## src/rtl/viterbi_frame_sequencer.sv

```systemverilog
// rtl/viterbi_frame_sequencer.sv - pairs coded bits into ACS steps and sequences traceback/clear per frame
module viterbi_frame_sequencer #(
  parameter int PAIRS      = 96,
  parameter int TB_TIMEOUT = 1023
) (
  input  logic       Clock,
  input  logic       Reset,
  input  logic       InBit,
  input  logic       InValid,
  input  logic       FrameStart,
  output logic       CoreBitA,
  output logic       CoreBitB,
  output logic       CoreStep,
  output logic       CoreFirst,
  output logic [7:0] CoreStepIndex,
  output logic       CoreTbStart,
  input  logic       CoreTbDone,
  output logic       CoreClear,
  output logic       Busy,
  output logic       FrameDone,
  output logic       Timeout,
  output logic       Overrun
);

  typedef enum logic [1:0] {CLEAR, IDLE, COLLECT, TRACE} state_t;

  localparam logic [7:0] LAST_IDX = 8'(PAIRS - 1);
  localparam logic [9:0] WD_LIMIT = 10'(TB_TIMEOUT);

  state_t     state, state_next;
  logic       pend_a, pend_a_next;
  logic       half, half_next;
  logic [7:0] count, count_next;
  logic [9:0] wd, wd_next;

  logic       bit_a_next, bit_b_next, step_next, first_next;
  logic [7:0] index_next;
  logic       tb_start_next, clear_next, busy_next, done_next, timeout_next, overrun_next;

  logic       frame_in, pair_in;
  assign frame_in = InValid && FrameStart;
  assign pair_in  = InValid && !FrameStart && half;

  always_ff @(posedge Clock or posedge Reset) begin
    if (Reset) begin
      state         <= CLEAR;
      pend_a        <= 1'b0;
      half          <= 1'b0;
      count         <= 8'd0;
      wd            <= 10'd0;
      CoreBitA      <= 1'b0;
      CoreBitB      <= 1'b0;
      CoreStep      <= 1'b0;
      CoreFirst     <= 1'b0;
      CoreStepIndex <= 8'd0;
      CoreTbStart   <= 1'b0;
      CoreClear     <= 1'b0;
      Busy          <= 1'b0;
      FrameDone     <= 1'b0;
      Timeout       <= 1'b0;
      Overrun       <= 1'b0;
    end else begin
      state         <= state_next;
      pend_a        <= pend_a_next;
      half          <= half_next;
      count         <= count_next;
      wd            <= wd_next;
      CoreBitA      <= bit_a_next;
      CoreBitB      <= bit_b_next;
      CoreStep      <= step_next;
      CoreFirst     <= first_next;
      CoreStepIndex <= index_next;
      CoreTbStart   <= tb_start_next;
      CoreClear     <= clear_next;
      Busy          <= busy_next;
      FrameDone     <= done_next;
      Timeout       <= timeout_next;
      Overrun       <= overrun_next;
    end
  end

  always_comb begin
    state_next = state;
    case (state)
      CLEAR:   state_next = IDLE;
      IDLE:    if (frame_in) state_next = COLLECT;
      COLLECT: if (pair_in && count == LAST_IDX) state_next = TRACE;
      TRACE:   if (CoreTbDone || wd == WD_LIMIT) state_next = CLEAR;
      default: state_next = CLEAR;
    endcase
  end

  // Busy lags the state by one cycle, so it stays high through the final CoreClear pulse.
  always_comb begin
    pend_a_next   = pend_a;
    half_next     = half;
    count_next    = count;
    wd_next       = 10'd0;
    bit_a_next    = CoreBitA;
    bit_b_next    = CoreBitB;
    index_next    = CoreStepIndex;
    step_next     = 1'b0;
    first_next    = 1'b0;
    tb_start_next = 1'b0;
    clear_next    = 1'b0;
    done_next     = 1'b0;
    timeout_next  = 1'b0;
    overrun_next  = Overrun;
    busy_next     = (state != IDLE);
    case (state)
      CLEAR: begin
        clear_next = 1'b1;
        if (InValid) overrun_next = 1'b1;
      end
      IDLE: begin
        if (frame_in) begin
          pend_a_next  = InBit;
          half_next    = 1'b1;
          count_next   = 8'd0;
          overrun_next = 1'b0;
        end
      end
      COLLECT: begin
        if (frame_in) begin
          clear_next  = 1'b1;
          count_next  = 8'd0;
          pend_a_next = InBit;
          half_next   = 1'b1;
        end else if (InValid && !half) begin
          pend_a_next = InBit;
          half_next   = 1'b1;
        end else if (pair_in) begin
          bit_a_next = pend_a;
          bit_b_next = InBit;
          index_next = count;
          first_next = (count == 8'd0);
          step_next  = 1'b1;
          count_next = (count == LAST_IDX) ? 8'd0 : count + 8'd1;
          half_next  = 1'b0;
        end
      end
      TRACE: begin
        // The watchdog is forced to zero outside TRACE, so zero marks the first TRACE cycle.
        tb_start_next = (wd == 10'd0);
        wd_next       = (wd == 10'h3ff) ? wd : wd + 10'd1;
        if (InValid) overrun_next = 1'b1;
        if (CoreTbDone) done_next = 1'b1;
        else if (wd == WD_LIMIT) timeout_next = 1'b1;
      end
      default: clear_next = 1'b0;
    endcase
  end

endmodule

```

## config.mk

```make
export PLATFORM = asap7
export DESIGN_NAME = viterbi_frame_sequencer
export DESIGN_NICKNAME = d
export VERILOG_FILES = /design/src/rtl/viterbi_frame_sequencer.sv
export SDC_FILE = /design/constraint.sdc
export NUM_CORES = 1
export LEC_CHECK = 0
export CELL_PAD_IN_SITES_DETAIL_PLACEMENT = 1
export CELL_PAD_IN_SITES_GLOBAL_PLACEMENT = 2
export CORE_UTILIZATION = 43
export CORNER = BC
export DETAILED_ROUTE_END_ITERATION = 12
export DONT_BUFFER_PORTS = 1
export HOLD_SLACK_MARGIN = 8.0
export PLACE_DENSITY_LB_ADDON = 0.1
export SYNTH_ARGS = -nofsm -noshare
export SYNTH_HDL_FRONTEND = slang
export SYNTH_SLANG_ARGS = --single-unit
```

## constraint.sdc

```tcl
# times in ps, capacitances in fF
create_clock -name Clock -period 240 [get_ports Clock]
set_clock_uncertainty 10 [all_clocks]
set_input_delay 24 -clock Clock [delete_from_list [all_inputs] [get_ports Clock]]
set_output_delay 24 -clock Clock [all_outputs]
set_load 3 [all_outputs]
```

# Word-level counts from Yosys, hierarchy flattened
# Index checks and enable logic that the tools add are counted.
# classes
n_eq_ne,15
magnitude_cmp,0
n_reduce_logical,20
shift,0
div,0
n_mul,0
n_mux,40
bitwise_logic,2
addsub,2
# ops
cell,count
$mux 8,5
$mux 1,24
$mux 10,2
$pmux 8 s2,1
$reduce_and 3->1,4
$add 10x1->10 const B,1
$eq 10x10->1 const B,1
$logic_not 10->1,1
$ne 3x3->1 const B,3
$add 8x1->8 const B,1
$eq 8x7->1 const B,1
$logic_not 8->1,1
$ne 2x2->1 const B,4
$pmux 1 s2,4
$pmux 2 s4,1
$reduce_and 4->1,2
$mux 2,3
$logic_and 1x1->1,5
$eq 2x2->1 const B,2
$ne 2x1->1 const B,2
$ne 4x4->1 const B,1
$reduce_bool 2->1,2
$eq 2x1->1 const B,1
$logic_not 1->1,2
4 further kinds,5
# word_totals
n_memories,0
ramBits,0
output_inout_bits,18
elab_cells,95
register_bits,40
latchBits,0
inputBits,6
mem_bits_ro,0

# Longest topological paths before layout
# Gate-level depths: netlist of run 1.
# depth
ltp_word,7
ltp_mapped,8
mapped_depth_nobuf,5

# Worst setup path after synthesis of run 1
# OpenSTA, ideal clock, no wires.
# synth_path
kind,flip-flop to flip-flop
start,reg wd[3]
end,reg CoreTbStart
required_ps,214.9
setup_time_ps,15.1
path_buffers,0
period_less_slack_ps,194.5
path_slack_ps,45.5
stages_incl_launch_ff,5
arrival_time_ps,169.3
cell_sequence,DFFASRHQNx1 OR5x2 NOR3x2 OA21x2 AND5x1
# synth_via
elab_chain_len,2
# synth_rtl
element,line,text
"start, declared",34,"logic [9:0] wd, wd_next;"
"start signal, assigned",67,wd <= wd_next;
$logic_not 10->1,144,tb_start_next = (wd == 10'd0);
$mux 1,110,case (state)
net tb_start_next,38,"logic tb_start_next, clear_next, busy_next, done_next, timeout_next, overrun_next;"
"end signal, assigned",73,CoreTbStart <= tb_start_next;
"end, declared",16,"output logic CoreTbStart,"
# The timed path passes the listed nets, and every way through them passes these cells.
# A chain may end at the register's enable or synchronous reset.

# Worst setup path after layout of run 1
# layout_path
start,reg wd[3]
end,reg wd[8]
# layout_via
elab_chain_len,3
word_cells_on_any_way,5
classes_between,add/sub: 1; eq/ne: 2; mux: 2
# layout_rtl
element,line,text
$add 10x1->10,145,wd_next = (wd == 10'h3ff) ? wd : wd + 10'd1;
$mux 10,145,
$mux 10,110,
# Parallel ways exist; a longest one is shown, timed or not. The select of a mux whose other input is x is not followed.

==> impl_metrics.json, run 1 <==
{
  "status": "completed",
  "worst_ir_drop_vdd_v": 0.00441,
  "yosys_warnings": 1,
  "detailedPlacementHpwl_um": 377,
  "groute.layer.m2.usage": 0.147,
  "drtAntennaViolNets": 0,
  "drt-pass1-iter-count": 2,
  "routed_wirelength_um": 537,
  "multiInputGateArea_um2": 12.2,
  "setup-tns-final_ps": 0,
  "power_per_cell_area_mw_per_mm2": 23000,
  "timing.critical_path.fanout_max": 5,
  "hold_violations": 0,
  "hold_startpoint": "FrameStart",
  "net-switching-power_uw": 310,
  "slowest_delay_ps": 58,
  "netlist_area_um2": 29.9,
  "buffer_ports.inserted": 0,
  "netlist_instances": 205,
  "remaining_global_route_overflow": 0,
  "flow.area_growth_from_synthesis_pct": 16.5,
  "dieWidth_um": 10.3,
  "die_height_um": 10.3,
  "worstPathCellList": "OR5x2, OR4x1, NAND2x1, AND3x1",
  "routed-via-count": 1960,
  "fin_crit_sh": 0.861,
  "leakage_nw": 15.6,
  "cts_resized": 0,
  "placeableCoreArea_um2": 67.4,
  "m4_usage": 0.0210,
  "worstSetupStartpoint": "wd[3]",
  "syn_avg_cell_area_um2": 0.146,
  "floorplan.initialDensity": 0.444,
  "gp_congestion": 0.552,
  "die_area_um2": 107,
  "period_minus_slack_ps": 207,
  "final.fill_count": 461,
  "timing.critical_path.buf_inv": 0,
  "comb_power_share": 0.380,
  "worstMarginPinSlew_ps": 88.8,
  "maxCapViolations": 0,
  "worst_ep_arrival_time_ps": 223,
  "grt_pass1_wl_um": 880,
  "power.sequential.fraction": 0.439,
  "tritoncts_clock_tree": "built",
  "globalRoutem3Util": 0.123,
  "wire_per_inst_um": 1.66,
  "groute.usage.overall": 0.0630,
  "cts_htree_levels": 2,
  "switching_part_of_the_total": 0.386,
  "worst_slew_margin_rel": 0.722,
  "drtIter0Drc": 48,
  "worst_setup_path_start_kind": "flop",
  "critical_path.endpoint_type": "flop",
  "globalRoute.busiestLayer": "M2",
  "internal_power_uw": 493,
  "antenna_cells": 0,
  "holdCritPathClass": "in2reg",
  "detail_route.drc_violations": 0,
  "layout.cells.most_common_list": "DFFASRHQNx1_ASAP7_75t_R (40), TIEHIx1_ASAP7_75t_R (40), INVx1_ASAP7_75t_R (34)",
  "clock_tree.root_cell": "BUFx2_ASAP7_75t_R",
  "total_power_uw": 803,
  "clock_power_share": 0.182,
  "clock_tree.buffer_depth": 2,
  "yosysSeqAreaShare": 0.507,
  "rows": 30,
  "final_nets": 269,
  "worstReg2RegStart": "wd[3]",
  "rsz0062_at_grt": "false",
  "clk_latency_ps": 40,
  "worst-endpoint-required_ps": 257,
  "num_io_pins": 24,
  "synth.ff_latch_count": 40,
  "ff_latch_area_um2": 15.2,
  "critical-path-top-delay-family": "simple AND/OR/NAND/NOR gates",
  "max_clock_freq_ghz": 4.84,
  "finalSetupViolations": 0,
  "cts_setup_buffers": 0,
  "clk_transition_reported_paths_ps": 27,
  "criticalPathCategory": "reg2reg",
  "drv_slew": 0,
  "cts_buffers": 5,
  "post_route_cells_drive_above_1_share": 0.273,
  "first_global_vias": 1875,
  "maximum_number_of_pins_on_one_net_before_global_route_repair": 41,
  "yosysUniqueCellTypes": 30,
  "critical_path.slowest_cell": "DFFASRHQNx1_ASAP7_75t_R",
  "clock_sinks": 40,
  "post_drt_via_cell_ratio": 6.05
}
-- final timing paths --
path / to / slack (ps) / depth (start not counted)
setup / recovery: wd[8] / 33 / 4
hold / removal: count[0] / 9 / 3
setup reg to reg: wd[8] / 33 / 4
hold reg to reg: CoreStepIndex[0] / 29 / 1
max in group asynchronous: Busy / 185 / 4
min in group asynchronous: CoreBitB / 11 / 4
-- worst reg2reg max path, stage by stage, from the launching register on --
cell	delay, ps
DFFASRHQNx1_ASAP7_75t_R	58
OR5x2_ASAP7_75t_R	54
OR4x1_ASAP7_75t_R	40
NAND2x1_ASAP7_75t_R	12
AND3x1_ASAP7_75t_R	20
-- metal layers --
| layer | vias to the layer above | routed length [um] |
|---|---|---|
| M3 | 79 | 267 |
| M4 | 12 | 28 |
| M6 | 0 | 0 |
| M1 | 761 | - |
| M7 | - | 0 |
| M5 | 0 | 11 |
| M2 | 1108 | 229 |
-- cell type report --
cell class / instances / area share
tie: 40 / 0.0502
sequential: 40 / 0.435
inverter: 37 / 0.0485
clock buffer: 7 / 0.0192
clock inverter: 1 / 0.00209
timing repair buffer: 21 / 0.0456
multi-input combinational: 118 / 0.349
tap: 60 / 0.0502
-- Yosys cell counts --
master / count / area, um^2
AND5x1_ASAP7_75t_R: 1 / 0.117
AND4x1_ASAP7_75t_R: 2 / 0.204
OAI21x1_ASAP7_75t_R: 7 / 0.816
AO32x1_ASAP7_75t_R: 2 / 0.233
AO21x1_ASAP7_75t_R: 9 / 0.787
BUFx6f_ASAP7_75t_R: 2 / 0.292
NAND2x1_ASAP7_75t_R: 13 / 1.14
AO221x1_ASAP7_75t_R: 2 / 0.292
DFFASRHQNx1_ASAP7_75t_R: 40 / 15.2
AND2x2_ASAP7_75t_R: 8 / 0.700
OR5x2_ASAP7_75t_R: 1 / 0.131
BUFx2_ASAP7_75t_R: 4 / 0.292
INVx1_ASAP7_75t_R: 34 / 1.49
AO31x2_ASAP7_75t_R: 1 / 0.233
OR3x1_ASAP7_75t_R: 10 / 0.875
BUFx3_ASAP7_75t_R: 3 / 0.262
INVx3_ASAP7_75t_R: 2 / 0.146
OR5x1_ASAP7_75t_R: 1 / 0.117
TIEHIx1_ASAP7_75t_R: 1 / 0.0437
INVx2_ASAP7_75t_R: 1 / 0.0583
OA31x2_ASAP7_75t_R: 2 / 0.437
OR2x2_ASAP7_75t_R: 4 / 0.350
AOI21x1_ASAP7_75t_R: 5 / 0.583
NOR2x1_ASAP7_75t_R: 6 / 0.525
OA211x2_ASAP7_75t_R: 8 / 0.933
NOR3x1_ASAP7_75t_R: 1 / 0.160
NOR3x2_ASAP7_75t_R: 1 / 0.292
OA21x2_ASAP7_75t_R: 15 / 1.53
AND3x1_ASAP7_75t_R: 14 / 1.22
OR4x1_ASAP7_75t_R: 5 / 0.510
-- per-stage QoR --
stage                     instance area [um^2]  hold slack [ps]  setup slack, ps  instances  utilization
after floorplan                           31.6             16.3             45.5        244            -
after global placement                    32.9             14.9             41.9        299        0.488
after detailed placement                  32.9             14.8             38.3        299        0.488
after CTS                                 34.8             8.15             35.6        323        0.517
after global routing                      34.9             8.53             31.0        324        0.518
final                                     34.9             9.50             33.3        324        0.518
-- sequential cells by signal (all words and copies together) (netlist names), 2 cells and up --
signal and cells:
state 2, count 8, CoreStepIndex 8, wd 10
-- cells by family after synthesis --
| kind of cell | after synthesis | synth area share |
|---|---|---|
| AND/OR/NAND/NOR | 67 | 0.212 |
| buffers and inverters | 46 | 0.0848 |
| AO/OA/AOI/OAI | 51 | 0.195 |
| other | 1 | 0.00146 |
| flip-flops | 40 | 0.507 |
-- power by group through the flow --
stage / logic [mW] / registers [mW] / clock network [mW]
2_1_floorplan: 0.288 / 0.341 / 0
3_3_place_gp: 0.290 / 0.359 / 0
3_5_place_dp: 0.292 / 0.360 / 0
4_1_cts: 0.308 / 0.353 / 0.150
5_1_grt: 0.322 / 0.357 / 0.155
6_report: 0.305 / 0.353 / 0.146
-- repair_timing --
action                                  in CTS  in global routing
endpoints found under the setup margin       0                  0
hold buffers                                16                  1
hold endpoints to repair                    54                  1
No activity file was read; power rests on OpenSTA's default activity.
==> inputs of run 2 (changes only) <==
--- a/config.mk
+++ b/config.mk
@@ -7,7 +7,7 @@
 export LEC_CHECK = 0
 export CELL_PAD_IN_SITES_DETAIL_PLACEMENT = 1
 export CELL_PAD_IN_SITES_GLOBAL_PLACEMENT = 2
-export CORE_UTILIZATION = 43
+export CORE_UTILIZATION = 40
 export CORNER = BC
 export DETAILED_ROUTE_END_ITERATION = 12
 export DONT_BUFFER_PORTS = 1
==> run 2 against run 1 <==
Register-to-register slack gained 3 ps. Critical path type unchanged. Critical endpoint is now CoreTbStart. Core utilization shrank 2.9 points. Setup slack gained 3.0 ps.
==> impl_metrics.json, run 2 (synthesis results as in run 1) <==
{
  "status": "completed",
  "placeableCoreArea_um2": 71.9,
  "power_per_cell_area_mw_per_mm2": 24000,
  "final_nets": 268,
  "detailedPlacementHpwl_um": 365,
  "worst-endpoint-required_ps": 259,
  "buffer_ports.inserted": 0,
  "cts_htree_levels": 2,
  "worstPathCellList": "OR5x2, NOR3x2, OA21x2, AND5x1",
  "worstReg2RegStart": "wd[3]",
  "hold_path_end": "count[0]",
  "clock_tree.root_cell": "BUFx2_ASAP7_75t_R",
  "dpl.cell_count": 301,
  "hold_startpoint": "FrameStart",
  "net-switching-power_uw": 310,
  "leakage_nw": 15.8,
  "max_flop_register": "wd",
  "worst_ep_arrival_time_ps": 222,
  "routed_wirelength_um": 526,
  "period_minus_slack_ps": 204,
  "clk_latency_ps": 39,
  "die_height_um": 10.7,
  "instances_no_fill": 325,
  "slowest_delay_ps": 57,
  "internal_power_uw": 532,
  "hold_violations": 0,
  "worstMarginPinSlew_ps": 86.7,
  "switching_part_of_the_total": 0.369,
  "total_power_uw": 842,
  "layout.cells.most_common_list": "DFFASRHQNx1_ASAP7_75t_R (40), TIEHIx1_ASAP7_75t_R (40), INVx1_ASAP7_75t_R (34)",
  "dieWidth_um": 10.7,
  "floorplan.initialDensity": 0.417,
  "maximum_number_of_pins_on_one_net_before_global_route_repair": 41,
  "clock_power_share": 0.220,
  "num_io_pins": 24,
  "max_clock_freq_ghz": 4.91,
  "worst_setup_path_start_kind": "flop",
  "first_global_vias": 1858,
  "critical_path.slowest_cell": "DFFASRHQNx1_ASAP7_75t_R",
  "fin_crit_sh": 0.849,
  "clock_sinks": 40,
  "antenna_cells": 0,
  "routed-via-count": 1917,
  "post_route_cells_drive_above_1_share": 0.270,
  "gp_congestion": 0.526,
  "flow.area_growth_from_synthesis_pct": 17.3,
  "post_drt_via_cell_ratio": 5.90,
  "holdCritPathClass": "in2reg",
  "largest_reg_flops": 10,
  "finalSetupViolations": 0,
  "worst_ir_drop_vdd_v": 0.00456,
  "cts_buffers": 5,
  "final_area_um2": 35.1,
  "die_area_um2": 113,
  "criticalPathCategory": "reg2reg",
  "clk_transition_reported_paths_ps": 26,
  "r2r-end": "CoreTbStart",
  "timing.critical_path.fanout_max": 8,
  "ff2ff_setup_slack_ps": 36,
  "groute.layer.m2.usage": 0.137,
  "grt_pass1_wl_um": 841,
  "cts_resized": 0,
  "cts_setup_buffers": 0,
  "groute.usage.overall": 0.0586,
  "remaining_global_route_overflow": 0,
  "rsz0062_at_grt": "false",
  "power.sequential.fraction": 0.421,
  "tritoncts_clock_tree": "built",
  "globalRoute.busiestLayer": "M2",
  "comb_power_share": 0.359,
  "reg2reg_depth": 4,
  "worst_slew_margin_rel": 0.729,
  "timing.critical_path.buf_inv": 0,
  "maxCapViolations": 0,
  "critical-path-top-delay-family": "simple AND/OR/NAND/NOR gates",
  "drtIter0Drc": 32,
  "postLayoutCoreUtil": 0.489,
  "m4_usage": 0.0213,
  "worstSetupStartpoint": "wd[3]",
  "clock_tree.buffer_depth": 2,
  "critical_path.endpoint_type": "flop",
  "wire_per_inst_um": 1.62,
  "detail_route.drc_violations": 0,
  "globalRoutem3Util": 0.114,
  "largestRegisters": "wd (10), CoreStepIndex (8), count (8)",
  "drv_slew": 0,
  "placement.cell_area_um2": 33.0,
  "setup-tns-final_ps": 0,
  "drtAntennaViolNets": 0,
  "timing.hold.worst_path_depth": 3,
  "rows": 31,
  "drt-pass1-iter-count": 3
}
-- run 2: cell type report --
cell class	instances	area [um^2]
fillers	501	36.7
multi-input cells	118	12.2
tie cells	40	1.75
repair buffers	20	1.52
clock buffers	8	1.01
flip-flops and latches	40	15.2
inverters	37	1.69
well taps	62	1.81
-- run 2: worst max path at each step --
| stage | cells after the start | to | slack [ps] |
|---|---|---|---|
| after floorplan | 4 | CoreTbStart | 46 |
| after global placement | 4 | CoreTbStart | 40 |
| after detailed placement | 4 | CoreTbStart | 39 |
| after CTS | 4 | CoreTbStart | 37 |
| after global routing | 4 | CoreTbStart | 32 |
| final | 4 | CoreTbStart | 36 |
-- run 2: worst min-delay path, stage by stage --
cell and delay, ps:
OA21x2_ASAP7_75t_R 13, AOI21x1_ASAP7_75t_R 16, AO21x1_ASAP7_75t_R 19
-- run 2: through the flow --
stage / hold WS, ps / setup WS (ps)
6_report: 9.20 / 36.2
5_1_grt: 8.47 / 31.6
2_1_floorplan: 16.3 / 45.5
4_1_cts: 8.07 / 37.0
3_5_place_dp: 15.0 / 39.0
3_3_place_gp: 14.8 / 39.9
-- run 2: what timing repair did --
action                                  4_1_cts  5_1_grt
hold buffers                                 14        2
endpoints found under the setup margin        0        0
hold endpoints to repair                     55        2
-- run 2: power by group through the flow --
stage	clock [mW]	combinational (mW)	sequential (mW)
6_report	0.185	0.302	0.354
5_1_grt	0.197	0.318	0.359
4_1_cts	0.189	0.305	0.355
3_5_place_dp	0	0.291	0.362
3_3_place_gp	0	0.290	0.361
2_1_floorplan	0	0.288	0.341
-- run 2: per-layer routing --
layer | up-vias | wire (um) | part of all wire
M1 | 759 | - | -
M2 | 1093 | 240 | 0.46
M3 | 54 | 244 | 0.46
M4 | 11 | 32 | 0.061
M5 | 0 | 9 | 0.017
M6 | 0 | 0 | 0
M7 | - | 0 | 0
==> inputs of run 3 (changes only) <==
==> constraint.sdc (replaced) <==
# times in ps, capacitances in fF
create_clock -name Clock -period 208 [get_ports Clock]
set_clock_uncertainty 10 [all_clocks]
set_input_delay 20.8 -clock Clock [delete_from_list [all_inputs] [get_ports Clock]]
set_output_delay 20.8 -clock Clock [all_outputs]
set_load 3 [all_outputs]
==> run 3 against run 2 <==
Setup slack got worse by 22 ps. First-iteration DRC count fell by 19%. Combinational power increased by 31%. Core utilization rose by 2.1 points. Clock power is 17% higher. Die area stayed put. Power is 19% higher. Non-clock buffer count increased by 17. Critical endpoint is now wd[8]. Global-route usage is 0.42 points higher. Maximum frequency is 5.0% higher. Flip-flop and latch count unchanged. Sequential share of layout area is 1.8 points lower.
==> impl_metrics.json, run 3 (synthesis results as in run 1) <==
{
  "fin_crit_sh": 0.933,
  "worst_ep_arrival_time_ps": 211,
  "cts_htree_levels": 2,
  "largestRegisters": "wd (10), CoreStepIndex (8), count (8)",
  "slowest_delay_ps": 52,
  "multiInputGateArea_um2": 12.2,
  "switching_part_of_the_total": 0.365,
  "period_minus_slack_ps": 194,
  "gp_congestion": 0.570,
  "worstMarginPinSlew_ps": 51.8,
  "status": "completed",
  "clock_sinks": 40,
  "cts_buffers": 5,
  "timing.critical_path.buf_inv": 0,
  "post_route_cells_drive_above_1_share": 0.314,
  "clk_transition_reported_paths_ps": 27,
  "layout.cells.most_common_list": "DFFASRHQNx1_ASAP7_75t_R (40), TIEHIx1_ASAP7_75t_R (40), INVx1_ASAP7_75t_R (34)",
  "clock_tree.buffer_depth": 2,
  "flow.area_growth_from_synthesis_pct": 22.4,
  "final.fill_count": 515,
  "maximum_number_of_pins_on_one_net_before_global_route_repair": 24,
  "die_height_um": 10.7,
  "drt-pass1-iter-count": 3,
  "drtIter0Drc": 26,
  "remaining_global_route_overflow": 0,
  "comb_power_share": 0.394,
  "routed_wirelength_um": 547,
  "critical_path.slowest_cell": "OR5x2_ASAP7_75t_R",
  "rsz0062_at_grt": "false",
  "placeableCoreArea_um2": 71.9,
  "internal_power_uw": 637,
  "max_clock_freq_ghz": 5.15,
  "buffer_ports.inserted": 0,
  "power_per_cell_area_mw_per_mm2": 27400,
  "first_global_vias": 1961,
  "worst_slew_margin_rel": 0.838,
  "clock_power_share": 0.215,
  "worst-endpoint-required_ps": 225,
  "drv_slew": 0,
  "worst_setup_path_start_kind": "flop",
  "clock_tree.root_cell": "BUFx2_ASAP7_75t_R",
  "maxCapViolations": 0,
  "drtAntennaViolNets": 0,
  "worst_ir_drop_vdd_v": 0.00692,
  "critical_path.endpoint_type": "flop",
  "criticalPathCategory": "reg2reg",
  "detail_route.drc_violations": 0,
  "routed-via-count": 2050,
  "cts_resized": 0,
  "wire_per_inst_um": 1.60,
  "clk_latency_ps": 39,
  "largest_reg_flops": 10,
  "post_drt_via_cell_ratio": 5.99,
  "max_flop_register": "wd",
  "detailedPlacementHpwl_um": 389,
  "hold_violations": 0,
  "finalSetupViolations": 0,
  "holdCritPathClass": "in2reg",
  "critical-path-top-delay-family": "simple AND/OR/NAND/NOR gates",
  "net-switching-power_uw": 367,
  "cts_setup_buffers": 0,
  "num_io_pins": 24,
  "antenna_cells": 0,
  "dieWidth_um": 10.7,
  "grt_pass1_wl_um": 914,
  "rows": 31,
  "tritoncts_clock_tree": "built",
  "die_area_um2": 113,
  "setup-tns-final_ps": 0,
  "groute.usage.overall": 0.0628,
  "floorplan.initialDensity": 0.417,
  "worstPathCellList": "OR5x2, OR4x1, NAND2x1, AND3x1",
  "ff_latch_area_um2": 15.2,
  "power.sequential.fraction": 0.391,
  "timing.critical_path.fanout_max": 5,
  "final_nets": 285,
  "leakage_nw": 17.8,
  "total_power_mw": 1.00
}
## run 3: changes by cell type in the layout (fill, tap and decap cells not counted), sizes merged
cell / before / now
BUF: 28 / 45
## run 3: metal layers
layer  track usage  wire (um)  vias to the layer above
M5          0.0139          9                        0
M4          0.0245         41                       15
M6               0          0                        0
M3           0.124        255                       69
M7               0          0                        -
M1               -          -                      793
M2           0.144        241                     1173
## run 3: power by group through the flow
stage	Clock, mW	Sequential [mW]	Combinational (mW)
floorplan	0	0.394	0.332
global placement	0	0.401	0.378
detailed placement	0	0.401	0.381
CTS	0.220	0.393	0.399
global route	0.229	0.398	0.417
finish	0.216	0.393	0.395
## run 3: final timing paths
path,slack [ps],depth (start not counted),endpoint,startpoint
hold reg to reg,30,1,CoreStepIndex[1],CoreStepIndex[1]
setup reg to reg,14,4,wd[8],wd[4]
min in group asynchronous,11,5,wd[1],Reset
setup / recovery,14,4,wd[8],wd[4]
hold / removal,11,5,pend_a,InBit
max in group asynchronous,151,5,CoreFirst,Reset
## run 3: layout make-up
class	instances	area share
clock buffers	8	0.0275
inverters	37	0.0462
multi-input cells	118	0.333
flip-flops and latches	40	0.414
well taps	62	0.0494
tie cells	40	0.0478
repair buffers	37	0.0824
## run 3: metrics by stage
step | utilization | area (um^2) | instances | hold WS (ps) | worst slack, ps
6_report | 0.510 | 36.6 | 342 | 10.5 | 13.9
5_1_grt | 0.510 | 36.6 | 342 | 10.4 | 7.65
3_3_place_gp | 0.476 | 34.2 | 315 | 11.6 | 19.5
4_1_cts | 0.509 | 36.6 | 341 | 8.54 | 13.2
2_1_floorplan | - | 31.6 | 244 | 13.1 | 13.5
3_5_place_dp | 0.476 | 34.2 | 315 | 11.7 | 18.5
## run 3: what timing repair did
| item | CTS | global route |
|---|---|---|
| hold buffers | 18 | 1 |
| endpoints found under the hold margin | 37 | 1 |
| endpoints found under the setup margin | 0 | 0 |
## run 3: worst register-to-register path: cells and delay by family, from the launching register on
family | cells | stage delay [ps]
flip-flops | 1 | 51
AND/OR/NAND/NOR | 4 | 120
